File: src/rtl/mem_stage.sv
// Pipeline MEM stage: drives one outstanding data-memory access and loads the MEM/WB register.
// Latency: 1 cycle for non-memory ops; 3 cycles per memory op with a same-cycle ack (IDLE, REQ, DONE).
// Backpressure: Stall_o freezes upstream while an access is pending; aborts after TIMEOUT cycles in REQ.
//
// Ports:
//   clk_i, rst_i                    clock, asynchronous active-low reset
//   RegWrite_i..RDaddr_i            EX/MEM control, address/result, store data, destination register
//   MemReq_o..MemWdata_o            data-memory request (held stable until MemAck_i)
//   MemAck_i, MemRdata_i            one-cycle completion, read data valid with the ack
//   RegWrite_o..RDaddr_o            MEM/WB register outputs
//   Stall_o, Err_o                  upstream freeze, one-cycle misalignment/timeout error pulse
module mem_stage #(
    parameter int TIMEOUT = 16
) (
    input  logic        clk_i,
    input  logic        rst_i,
    input  logic        RegWrite_i,
    input  logic        MemtoReg_i,
    input  logic        MemRead_i,
    input  logic        MemWrite_i,
    input  logic [31:0] ALUResult_i,
    input  logic [31:0] RS2data_i,
    input  logic [4:0]  RDaddr_i,
    output logic        MemReq_o,
    output logic        MemWe_o,
    output logic [31:0] MemAddr_o,
    output logic [31:0] MemWdata_o,
    input  logic        MemAck_i,
    input  logic [31:0] MemRdata_i,
    output logic        RegWrite_o,
    output logic        MemtoReg_o,
    output logic [31:0] ALUResult_o,
    output logic [31:0] MemData_o,
    output logic [4:0]  RDaddr_o,
    output logic        Stall_o,
    output logic        Err_o
);

    typedef enum logic [1:0] {IDLE, REQ, DONE} state_t;

    state_t      state;
    state_t      next_state;
    logic [4:0]  cnt;
    logic [31:0] rd_buf;
    logic        aborted;
    logic        stall;

    logic memop;
    logic aligned;
    logic timed_out;

    // A write with MemRead_i also set is still a write: MemWe_o follows MemWrite_i.
    assign memop     = MemRead_i | MemWrite_i;
    assign aligned   = (ALUResult_i[1:0] == 2'b00);
    assign timed_out = (cnt == 5'(TIMEOUT - 1));

    // Gated by reset so the stall drops immediately even if upstream still presents a memop.
    assign Stall_o = rst_i & stall;

    always_ff @(posedge clk_i or negedge rst_i) begin
        if (!rst_i) begin
            state <= IDLE;
        end else begin
            state <= next_state;
        end
    end

    always_comb begin
        next_state = state;
        stall      = 1'b0;
        case (state)
            IDLE: begin
                if (memop && aligned) begin
                    stall      = 1'b1;
                    next_state = REQ;
                end
            end
            REQ: begin
                stall = 1'b1;
                // Ack is checked first so an ack coinciding with the timeout completes normally.
                if (MemAck_i || timed_out) begin
                    next_state = DONE;
                end
            end
            DONE: begin
                next_state = IDLE;
            end
            default: begin
                next_state = IDLE;
            end
        endcase
    end

    always_ff @(posedge clk_i or negedge rst_i) begin
        if (!rst_i) begin
            MemReq_o    <= 1'b0;
            MemWe_o     <= 1'b0;
            MemAddr_o   <= '0;
            MemWdata_o  <= '0;
            RegWrite_o  <= 1'b0;
            MemtoReg_o  <= 1'b0;
            ALUResult_o <= '0;
            MemData_o   <= '0;
            RDaddr_o    <= '0;
            Err_o       <= 1'b0;
            cnt         <= '0;
            rd_buf      <= '0;
            aborted     <= 1'b0;
        end else begin
            Err_o <= 1'b0;
            case (state)
                IDLE: begin
                    if (memop) begin
                        // Bubble into MEM/WB; remaining fields hold their last value.
                        RegWrite_o <= 1'b0;
                        MemtoReg_o <= 1'b0;
                        if (aligned) begin
                            MemReq_o   <= 1'b1;
                            MemWe_o    <= MemWrite_i;
                            MemAddr_o  <= ALUResult_i;
                            MemWdata_o <= RS2data_i;
                            cnt        <= '0;
                            aborted    <= 1'b0;
                        end else begin
                            Err_o <= 1'b1;
                        end
                    end else begin
                        RegWrite_o  <= RegWrite_i;
                        MemtoReg_o  <= MemtoReg_i;
                        ALUResult_o <= ALUResult_i;
                        RDaddr_o    <= RDaddr_i;
                    end
                end
                REQ: begin
                    RegWrite_o <= 1'b0;
                    MemtoReg_o <= 1'b0;
                    if (cnt != 5'h1f) begin
                        cnt <= cnt + 5'd1;
                    end
                    if (MemAck_i) begin
                        MemReq_o <= 1'b0;
                        if (!MemWe_o) begin
                            rd_buf <= MemRdata_i;
                        end
                    end else if (timed_out) begin
                        MemReq_o <= 1'b0;
                        aborted  <= 1'b1;
                    end
                end
                DONE: begin
                    aborted <= 1'b0;
                    if (aborted) begin
                        RegWrite_o <= 1'b0;
                        MemtoReg_o <= 1'b0;
                        Err_o      <= 1'b1;
                    end else begin
                        RegWrite_o  <= RegWrite_i;
                        MemtoReg_o  <= MemtoReg_i;
                        ALUResult_o <= ALUResult_i;
                        RDaddr_o    <= RDaddr_i;
                        MemData_o   <= rd_buf;
                    end
                end
                default: begin
                    MemReq_o <= 1'b0;
                end
            endcase
        end
    end

endmodule

File: config.mk
export PLATFORM = ihp-sg13g2
export DESIGN_NAME = mem_stage
export DESIGN_NICKNAME = d
export VERILOG_FILES = /design/src/rtl/mem_stage.sv
export SDC_FILE = /design/constraint.sdc
export NUM_CORES = 1
export LEC_CHECK = 0
export BUFFER_PORTS_ARGS = -buffer_cell sg13g2_buf_2
export CAP_MARGIN = 20
export CORE_MARGIN = 17
export CORE_UTILIZATION = 39
export CTS_CLUSTER_DIAMETER = 120
export DETAILED_ROUTE_END_ITERATION = 10
export SKIP_LAST_GASP = 1
export SLEW_MARGIN = 40
export SYNTH_ARGS = -nofsm -noshare
export SYNTH_HDL_FRONTEND = slang
export SYNTH_SLANG_ARGS = --single-unit
File: constraint.sdc
create_clock -name clk_i -period 2.55 [get_ports clk_i]
set_input_delay 0.3825 -clock clk_i [delete_from_list [all_inputs] [get_ports clk_i]]
set_output_delay 0.3825 -clock clk_i [all_outputs]
set_load 0.02 [all_outputs]
### Yosys cells after proc, flatten, opt, wreduce, memory -nomap -nowiden

Index checks and enable logic that the tools add are counted.

| cells by class | value |
|---|---|
| reduce and logical (&&, ||, !) cells | 15 |
| multiplexer cells | 35 |
| add/subtract/negate cells | 1 |
| equality and inequality tests | 14 |
| bitwise gates (word level) | 5 |

Operators by type and width:

| kind | number |
|---|---|
| $mux 32 | 2 |
| $pmux 32 s2 | 1 |
| $mux 5 | 5 |
| $pmux 5 s2 | 2 |
| $ne 2x2->1 const B | 9 |
| $mux 1 | 16 |
| $pmux 1 s3 | 4 |
| $reduce_and 3->1 | 3 |
| $reduce_and 4->1 | 2 |
| $add 5x1->5 const B | 1 |
| $eq 5x4->1 const B | 1 |
| $ne 5x5->1 const B | 1 |
| $reduce_and 5->1 | 1 |
| $logic_not 2->1 | 2 |
| $mux 2 | 2 |
| $pmux 1 s2 | 2 |
| $pmux 2 s2 | 1 |
| $reduce_and 2->1 | 2 |
| $reduce_bool 2->1 | 2 |
| $ne 3x3->1 const B | 1 |
| $not 1->1 | 3 |
| $reduce_bool 3->1 | 1 |
| $eq 2x1->1 const B | 1 |
| $eq 2x2->1 const B | 1 |
| other kinds (4) | 4 |

| storage, ports and cells | value |
|---|---|
| input bits | 108 |
| word-level logic and storage cells | 84 |
| flip-flop bits (word level) | 178 |
| output and inout bits | 139 |

### Longest topological paths before layout

Gate-level depths: netlist (run 1).

| depth | value |
|---|---|
| depth in word-level cells | 5 |
| mapped depth | 7 |
| gate-level depth less buffers | 4 |

### Worst setup path before layout (run 1)

Ideal clock, no wire load.

| timing path | value |
|---|---|
| path type | in2out |
| start | input ALUResult_i[0] |
| end | output Stall_o |
| arrival | 0.925 ns |
| slack | 1.243 ns |
| buffers on the path | 0 |
| cell stages on the path | 4 |
| path through | or2_1 o21ai_1 nor2b_1 and2_1 |

| between the ends | value |
|---|---|
| longest elaborated chain between the ends | 5 |

Ends and longest elaborated chain:

| what | RTL line | text |
|---|---|---|
| from (decl) | 21 | `input logic [31:0] ALUResult_i,` |
| $logic_not 2->1 | 54 | `assign aligned = (ALUResult_i[1:0] == 2'b00);` |
| $logic_and 1x1->1 | 73 | `if (memop && aligned) begin` |
| $mux 1 | 73 |  |
| $pmux 1 s2 | 71 | `case (state)` |
| $and 1x1->1 | 58 | `assign Stall_o = rst_i & stall;` |
| to (decl) | 35 | `output logic Stall_o,` |

Every way passes these cells.

### Worst setup path after layout (run 1)

| timing path | value |
|---|---|
| start | register state[0] |
| end | output Stall_o |

| between the ends | value |
|---|---|
| longest elaborated chain between the ends | 3 |

Ends and longest elaborated chain:

| what | RTL line | text |
|---|---|---|
| from (decl) | 41 | `state_t state;` |
| from (signal assigned) | 64 | `state <= next_state;` |
| $eq 2x1->1 or $logic_not 2->1 (tied branches) | 71 |  |
| $pmux 1 s2 * | 71 |  |
| $and 1x1->1 * | 58 |  |

Mark *: on every way between the ends. The rest lies on a longest branch, timed or not.

==> metrics.md, run 1 <==
| Metric | Value |
|---|---|
| Slew Limit Fails | `0` |
| Routed Antenna Nets | `0` |
| Setup_tns | `0 ns` |
| Worst reg2reg path depth | `6` |
| Drt via density | `between 5 and 6` |
| Post-CTS sizing | `0` |
| Gpl congestion | `between 0.5 and 0.6` |
| CTS tree | `done` |
| WL Metal3 | `12.6 mm` |
| Min-delay worst type | `in -> reg` |
| FF+latch count, synth | `between 150 and 200` |
| Hold depth | `2` |
| Multi-input gate area | `3520 µm²` |
| Starting Density | `around 40%` |
| Crit Path Category | `reg -> out` |
| F_max | `about 550 MHz` |
| Most frequent cells in the layout | `buf_2 (249), dfrbpq_1 (178), mux2_1 (164)` |
| PortBufs | `about 250` |
| Final nets | `slightly below 900` |
| Num CTS Buffers | `about 50` |
| Clock latency on the worst-skew pair | `0.38 ns` |
| Die H | `roughly 210 µm` |
| Layout Cells excl Fill | `approximately 770` |
| Leak pwr | `between 1000 and 1500 nW` |
| DR WL Metal4 | `roughly 200 µm` |
| Vias | `~4.4k` |
| Layout Utilization | `between 50% and 60%` |
| Postcts setup bufs | `0` |
| DIE AREA | `approximately 46000 µm²` |
| Synthesized area | `about 13000 µm²` |
| Max-cap violations | `0` |
| CP Max Fanout | `8` |
| Fill count | `between 1.5k and 2k` |
| Antenna violations before repair | `0` |
| GRT overflow | `0` |
| DRT Wirelength | `approximately 26 mm` |
| Pwr/cell area | `roughly 600 nW/µm²` |
| CP endpoint kind | `output port` |
| Syn_nets | `about 540` |
| P&R area growth vs syn | `29.9%` |
| First-pass GRT wire length | `~38 mm` |
| Root buffer cell | `buf_8` |
| CP arrival | `1.42 ns` |
| DIE WIDTH | `around 210 µm` |
| Commonest non-fill, non-tap cell in the layout | `buf_2` |
| Worst Max-Slew Pin Slew | `0.338 ns` |
| Max-fanout violation count | `1` |
| Peak VDD IR | `0.00642 V` |
| ANT cells | `0` |
| Req. time, crit path | `between 2 and 2.5 ns` |
| Cell count after synthesis | `428` |
| Netlist cell types | `29` |
| Final Cycle Share | `70.8%` |
| Final setup skew | `approximately 0.022 ns` |
| Slew headroom | `between 80% and 90%` |
| H-tree levels | `5` |
| I/O Pins | `roughly 250` |
| Worst Setup Start Kind | `flip-flop` |
| Number of instances in the placed design | `~710` |
| TritonCTS Sinks | `178` |
| Violated checks | `fanout limit` |
| Ys Warns | `1` |
| DRC Markers | `0` |
| Iteration count of the initial detailed-routing pass | `4` |
| RSZ-0062 raised after global routing | `false` |
| 1st-iter DRT viols | `161` |
| Final Critical Period | `roughly 1.8 ns` |
| Metal2 wire length | `between 10 and 15 mm` |
| Number of global-route vias before repair | `slightly above 5k` |
| Final number of hold-violating endpoints | `0` |
| Seq/Total Area, Yosys | `68.5%` |
| Mean post-synth cell area | `slightly below 30 µm²` |
| Hold-fix buffers, CTS | `0` |
| Register area | `~8700 µm²` |
| Post-DP HPWL | `about 20 mm` |
| Std-Cell Rows | `47` |
| Share of layout cells above drive strength 1 | `between 30% and 40%` |
| Clock Path Buffers | `3` |
| Status | `finished, violations left` |
| Core Region | `32000 µm²` |
| Count of final setup violators | `0` |
| Clk pin slew, worst setup/hold paths | `~0.030 ns` |
| Taps Inserted | `0` |
| Largest net degree at the start of global routing | `17` |
| Per-cell routed wire length | `33.2 µm` |
| Tot GR Track Use | `~7.3%` |
## area by class of cell
cell class	instances	share of cell area, %
Sequential cell	178	52.7
Multi-Input combinational cell	219	21.3
Timing Repair Buffer	306	16.2
Clock buffer	49	9.10
Clock inverter	14	0.461
Inverter	8	0.263
## report_power, final
group	internal, W	switching (W)
Clock	0.00188	0.000885
Combinational	0.000916	0.000874
Sequential	0.00506	0.000343
## cell usage after synthesis, drive strengths merged
library cell / number / share of area [%]
dfrbpq: 178 / 69
mux2: 164 / 23
buf: 23 / 3.5
o21ai: 12 / 0.86
inv: 8 / 0.34
nor2: 7 / 0.48
and2: 6 / 0.43
a21oi: 5 / 0.40
nand2b: 5 / 0.40
nor3: 4 / 0.34
a22oi: 3 / 0.26
nand3: 2 / 0.14
nor2b: 2 / 0.14
or3: 2 / 0.20
a21o: 1 / 0.10
and3: 1 / 0.10
nand2: 1 / 0.057
nand3b: 1 / 0.10
nand4: 1 / 0.086
nor4: 1 / 0.086
or2: 1 / 0.071
## registers in the layout, summed over array words and instances (netlist names), 2 cells and up
name	count
ALUResult_o	32
MemAddr_o	32
MemData_o	32
MemWdata_o	32
RDaddr_o	5
cnt	5
rd_buf	32
state	2
## per-layer routing
layer / part of all wire [%] / GRT usage (%)
Metal3: 49 / 13.0
Metal5: 0 / 0
Metal4: 0.76 / 0.115
Metal2: 50 / 16.5
## per-stage QoR
step / power (W) / area [µm²] / worst slack [ns] / hold WS [ns]
floorplan: 0.00640 / 12700 / 1.24 / 0.279
global placement: 0.00721 / 15000 / 0.931 / 0.263
detailed placement: 0.00725 / 15000 / 0.834 / 0.265
CTS: 0.0100 / 16500 / 0.713 / 0.158
global route: 0.0103 / 16500 / 0.608 / 0.126
finish: 0.00996 / 16500 / 0.744 / 0.191
## cell families (layout without fill, tap and decap cells)
family          count (synthesis)  count (layout)  share of synthesized area (%)
simple gates                   34              34                           2.64
flops                         178             178                           68.5
buf+inv                        31             377                           3.88
mux                           164             164                           23.4
compound gates                 21              21                           1.61
## worst paths after layout
path / startpoint / to / slack (ns)
worst max-delay path: state[0] / Stall_o / 0.74
worst min-delay path: MemRdata_i[11] / rd_buf[11] / 0.19
worst max register to register: state[1] / ALUResult_o[7] / 0.95
worst min register to register: MemAddr_o[1] / MemAddr_o[1] / 0.27
max in group asynchronous: rst_i / MemWdata_o[19] / 1.44
min in group asynchronous: rst_i / ALUResult_o[24] / 0.36
## critical path, cell delays in order (launching register included)
cell and delay [ns]:
dfrbpq_1 0.19, buf_1 0.18, inv_1 0.13, o21ai_1 0.08, nor2b_1 0.22, and2_1 0.14, buf_2 0.10
Note: power is estimated with default switching activity, not from simulation.
==> run 2, diff against run 1 <==
--- a/config.mk
+++ b/config.mk
@@ -11,6 +11,7 @@
 export CORE_UTILIZATION = 39
 export CTS_CLUSTER_DIAMETER = 120
 export DETAILED_ROUTE_END_ITERATION = 10
+export PLACE_DENSITY = 0.67
 export SKIP_LAST_GASP = 1
 export SLEW_MARGIN = 40
 export SYNTH_ARGS = -nofsm -noshare
==> constraint.sdc (replaced) <==
create_clock -name clk_i -period 1.6 [get_ports clk_i]
set_input_delay 0.24 -clock clk_i [delete_from_list [all_inputs] [get_ports clk_i]]
set_output_delay 0.24 -clock clk_i [all_outputs]
set_load 0.02 [all_outputs]
==> run 2 against run 1 <==
The run still ends with fanout limit unresolved. Utilization rose by 0.31 points. Non-clock buffer count up 5. Setup slack lost 0.61 ns. Power increased by 60%. Wire length increased by 1.7%. Die area unchanged. Clock power increased by 59%. Sequential share of layout area decreased by 0.31 points. Critical path type unchanged. Largest power group unchanged.
==> metrics.md, run 2 (synthesis gave the netlist of run 1 again) <==
| Metric | Value |
|---|---|
| PortBufs | `246 (unchanged)` |
| DRC Markers | `0 (unchanged)` |
| Worst slack at placement | `0.270 ns (was 0.834 ns)` |
| Crit Path Category | `reg -> out (unchanged)` |
| Hold depth | `2 (unchanged)` |
| Final Critical Period | `1.47 ns` |
| Per-cell routed wire length | `33.6 µm (was 33.2 µm)` |
| Worst reg2reg path depth | `4 (was 6)` |
| Final Cycle Share | `91.9%` |
| Status | `finished, violations left (unchanged)` |
| Peak VDD IR | `0.0173 V (was 0.00642 V)` |
| CP arrival | `1.23 ns (was 1.42 ns)` |
| Gpl congestion | `0.590 (was 0.587)` |
| Worst Path Buf+Inv | `3 (unchanged)` |
| Clock Path Buffers | `3 (unchanged)` |
| TritonCTS Sinks | `178 (unchanged)` |
| GRT overflow | `0 (unchanged)` |
| Setup_tns | `0 ns (unchanged)` |
| Post-DP HPWL | `21.0 mm (was 20.4 mm)` |
| Crit-path cells | `buf_1 -> inv_2 -> o21ai_1 -> nor2b_2 -> and2_1 -> buf_2 (was buf_1 -> inv_1 -> o21ai_1 -> nor2b_1 -> and2_1 -> buf_2)` |
| Root buffer cell | `buf_8 (unchanged)` |
| DP Area | `15000 µm² (about the same)` |
| Antenna violations before repair | `0 (unchanged)` |
| 1st-iter DRT viols | `136 (was 161)` |
| DIE AREA | `46100 µm² (unchanged)` |
| Commonest non-fill, non-tap cell in the layout | `buf_2 (unchanged)` |
| Clock latency on the worst-skew pair | `0.36 ns (was 0.38 ns)` |
| Leak pwr | `1100 nW (about the same)` |
| Worst Slack Setup Final | `0.130 ns (was 0.744 ns)` |
| CP max stage delay | `0.22 ns (about the same)` |
| Final nets | `875 (was 870)` |
| Std-Cell Rows | `47 (unchanged)` |
| First-pass GRT wire length | `38.7 mm (was 38.1 mm)` |
| Most frequent cells in the layout | `buf_2 (262), dfrbpq_1 (177), mux2_1 (164) (was buf_2 (249), dfrbpq_1 (178), mux2_1 (164))` |
| Max-fanout violation count | `1 (unchanged)` |
| P&R area growth vs syn | `30.7% (was 29.9%)` |
| F_max | `680 MHz` |
| Worst Setup Start Kind | `flip-flop (unchanged)` |
| Final setup skew | `0.00440 ns (was 0.0219 ns)` |
| Critical path depth in cells | `6 (unchanged)` |
| Iteration count of the initial detailed-routing pass | `4 (unchanged)` |
| Kind of cell adding the most delay to the critical path | `buffers and inverters (unchanged)` |
| Routed Antenna Nets | `0 (unchanged)` |
| CP Max Fanout | `7 (was 8)` |
| Die H | `215 µm (unchanged)` |
| Tot GR Track Use | `7.45% (was 7.33%)` |
| ANT cells | `0 (unchanged)` |
| Worst Max-Slew Pin Slew | `0.276 ns (was 0.338 ns)` |
| Total power | `0.0159 W (was 0.00996 W)` |
| Number of global-route vias before repair | `5105 (was 5156)` |
| Slew Limit Fails | `0 (unchanged)` |
| CP endpoint kind | `output port (unchanged)` |
| Critical Path Slowest Stage Cell | `dfrbpq_2 (was nor2b_1)` |
| Starting Density | `39.8% (unchanged)` |
| Num CTS Buffers | `49 (unchanged)` |
| CTS tree | `done (unchanged)` |
| Share of layout cells above drive strength 1 | `41.3% (was 39.3%)` |
| Taps Inserted | `0 (unchanged)` |
| DIE WIDTH | `215 µm (unchanged)` |
| Req. time, crit path | `1.36 ns (was 2.17 ns)` |
| Violated checks | `fanout limit (unchanged)` |
| R2R Setup Slk | `0.42 ns (was 0.95 ns)` |
| Clk pin slew, worst setup/hold paths | `0.03 ns (about the same)` |
| RSZ-0062 raised after global routing | `false (unchanged)` |
| Max-cap violations | `0 (unchanged)` |
| Min-delay worst type | `in -> reg (unchanged)` |
| Largest net degree at the start of global routing | `17 (unchanged)` |
| DRT Wirelength | `26.2 mm (was 25.7 mm)` |
| Drt via density | `5.80 (was 5.72)` |
| Finished Cell Area | `16600 µm² (was 16500 µm²)` |
| Pwr/cell area | `956 nW/µm² (was 602 nW/µm²)` |
| I/O Pins | `247 (unchanged)` |
| Core Region | `32000 µm² (unchanged)` |
| Count of final setup violators | `0 (unchanged)` |
| H-tree levels | `5 (unchanged)` |
| Slew headroom | `89.0% (was 86.5%)` |
| Final number of hold-violating endpoints | `0 (unchanged)` |
| Vias | `4517 (was 4429)` |
-- run 2: cell count changes in the layout (fill, tap and decap cells not counted), sizes merged --
cell  before  now
buf      355  360
-- run 2: worst register-to-register path, stage delays in order (launching register included) --
cell and delay, ns:
dfrbpq_1 0.20, nand2b_1 0.14, nor2_2 0.23, buf_1 0.28, mux2_1 0.22
-- run 2: power breakdown --
part,internal (W),switching (W)
combinational,0.00147,0.00141
sequential,0.00807,0.000562
clock,0.00299,0.00139
total,0.0125,0.00337
-- run 2: final timing paths --
check                             start            end
setup reg to reg                aborted  MemData_o[17]
setup / recovery               state[0]        Stall_o
min in group asynchronous         rst_i  MemData_o[12]
hold reg to reg            MemAddr_o[0]   MemAddr_o[0]
max in group asynchronous         rst_i   MemData_o[7]
hold / removal             RS2data_i[1]  MemWdata_o[1]
-- run 2: per-stage QoR --
step | cells | hold slack (ns) | utilization [%]
after floorplan | 428 | 0.279 | -
after CTS | 777 | 0.0437 | 52.0
after global routing | 779 | 0.0353 | 52.0
after detailed placement | 714 | 0.266 | 47.0
after global placement | 714 | 0.263 | 47.0
final | 779 | 0.0677 | 52.0
-- run 2: layer usage --
metal   routed length (µm)  up-vias  part of all wire, %  GRT usage [%]
Metal1                   -     2345                    -              -
Metal2               13500     2136                   52           17.4
Metal3               12400       36                   48           12.8
Metal4                 225        0                 0.86         0.0382
Metal5                   0        -                    0              0
-- run 2: layout make-up --
type                            count  area, µm²
Multi-Input combinational cell    219       3520
Clock inverter                     14       76.2
Sequential cell                   178       8720
Clock buffer                       49       1500
Fill cell                        1663      15300
Timing Repair Buffer              311       2770
Inverter                            8       45.4
-- run 2: timing repair --
action	4_1_cts	5_1_grt
setup endpoints to repair	1	1
hold buffers	0	0
resized for setup	2	1
setup buffers	0	2
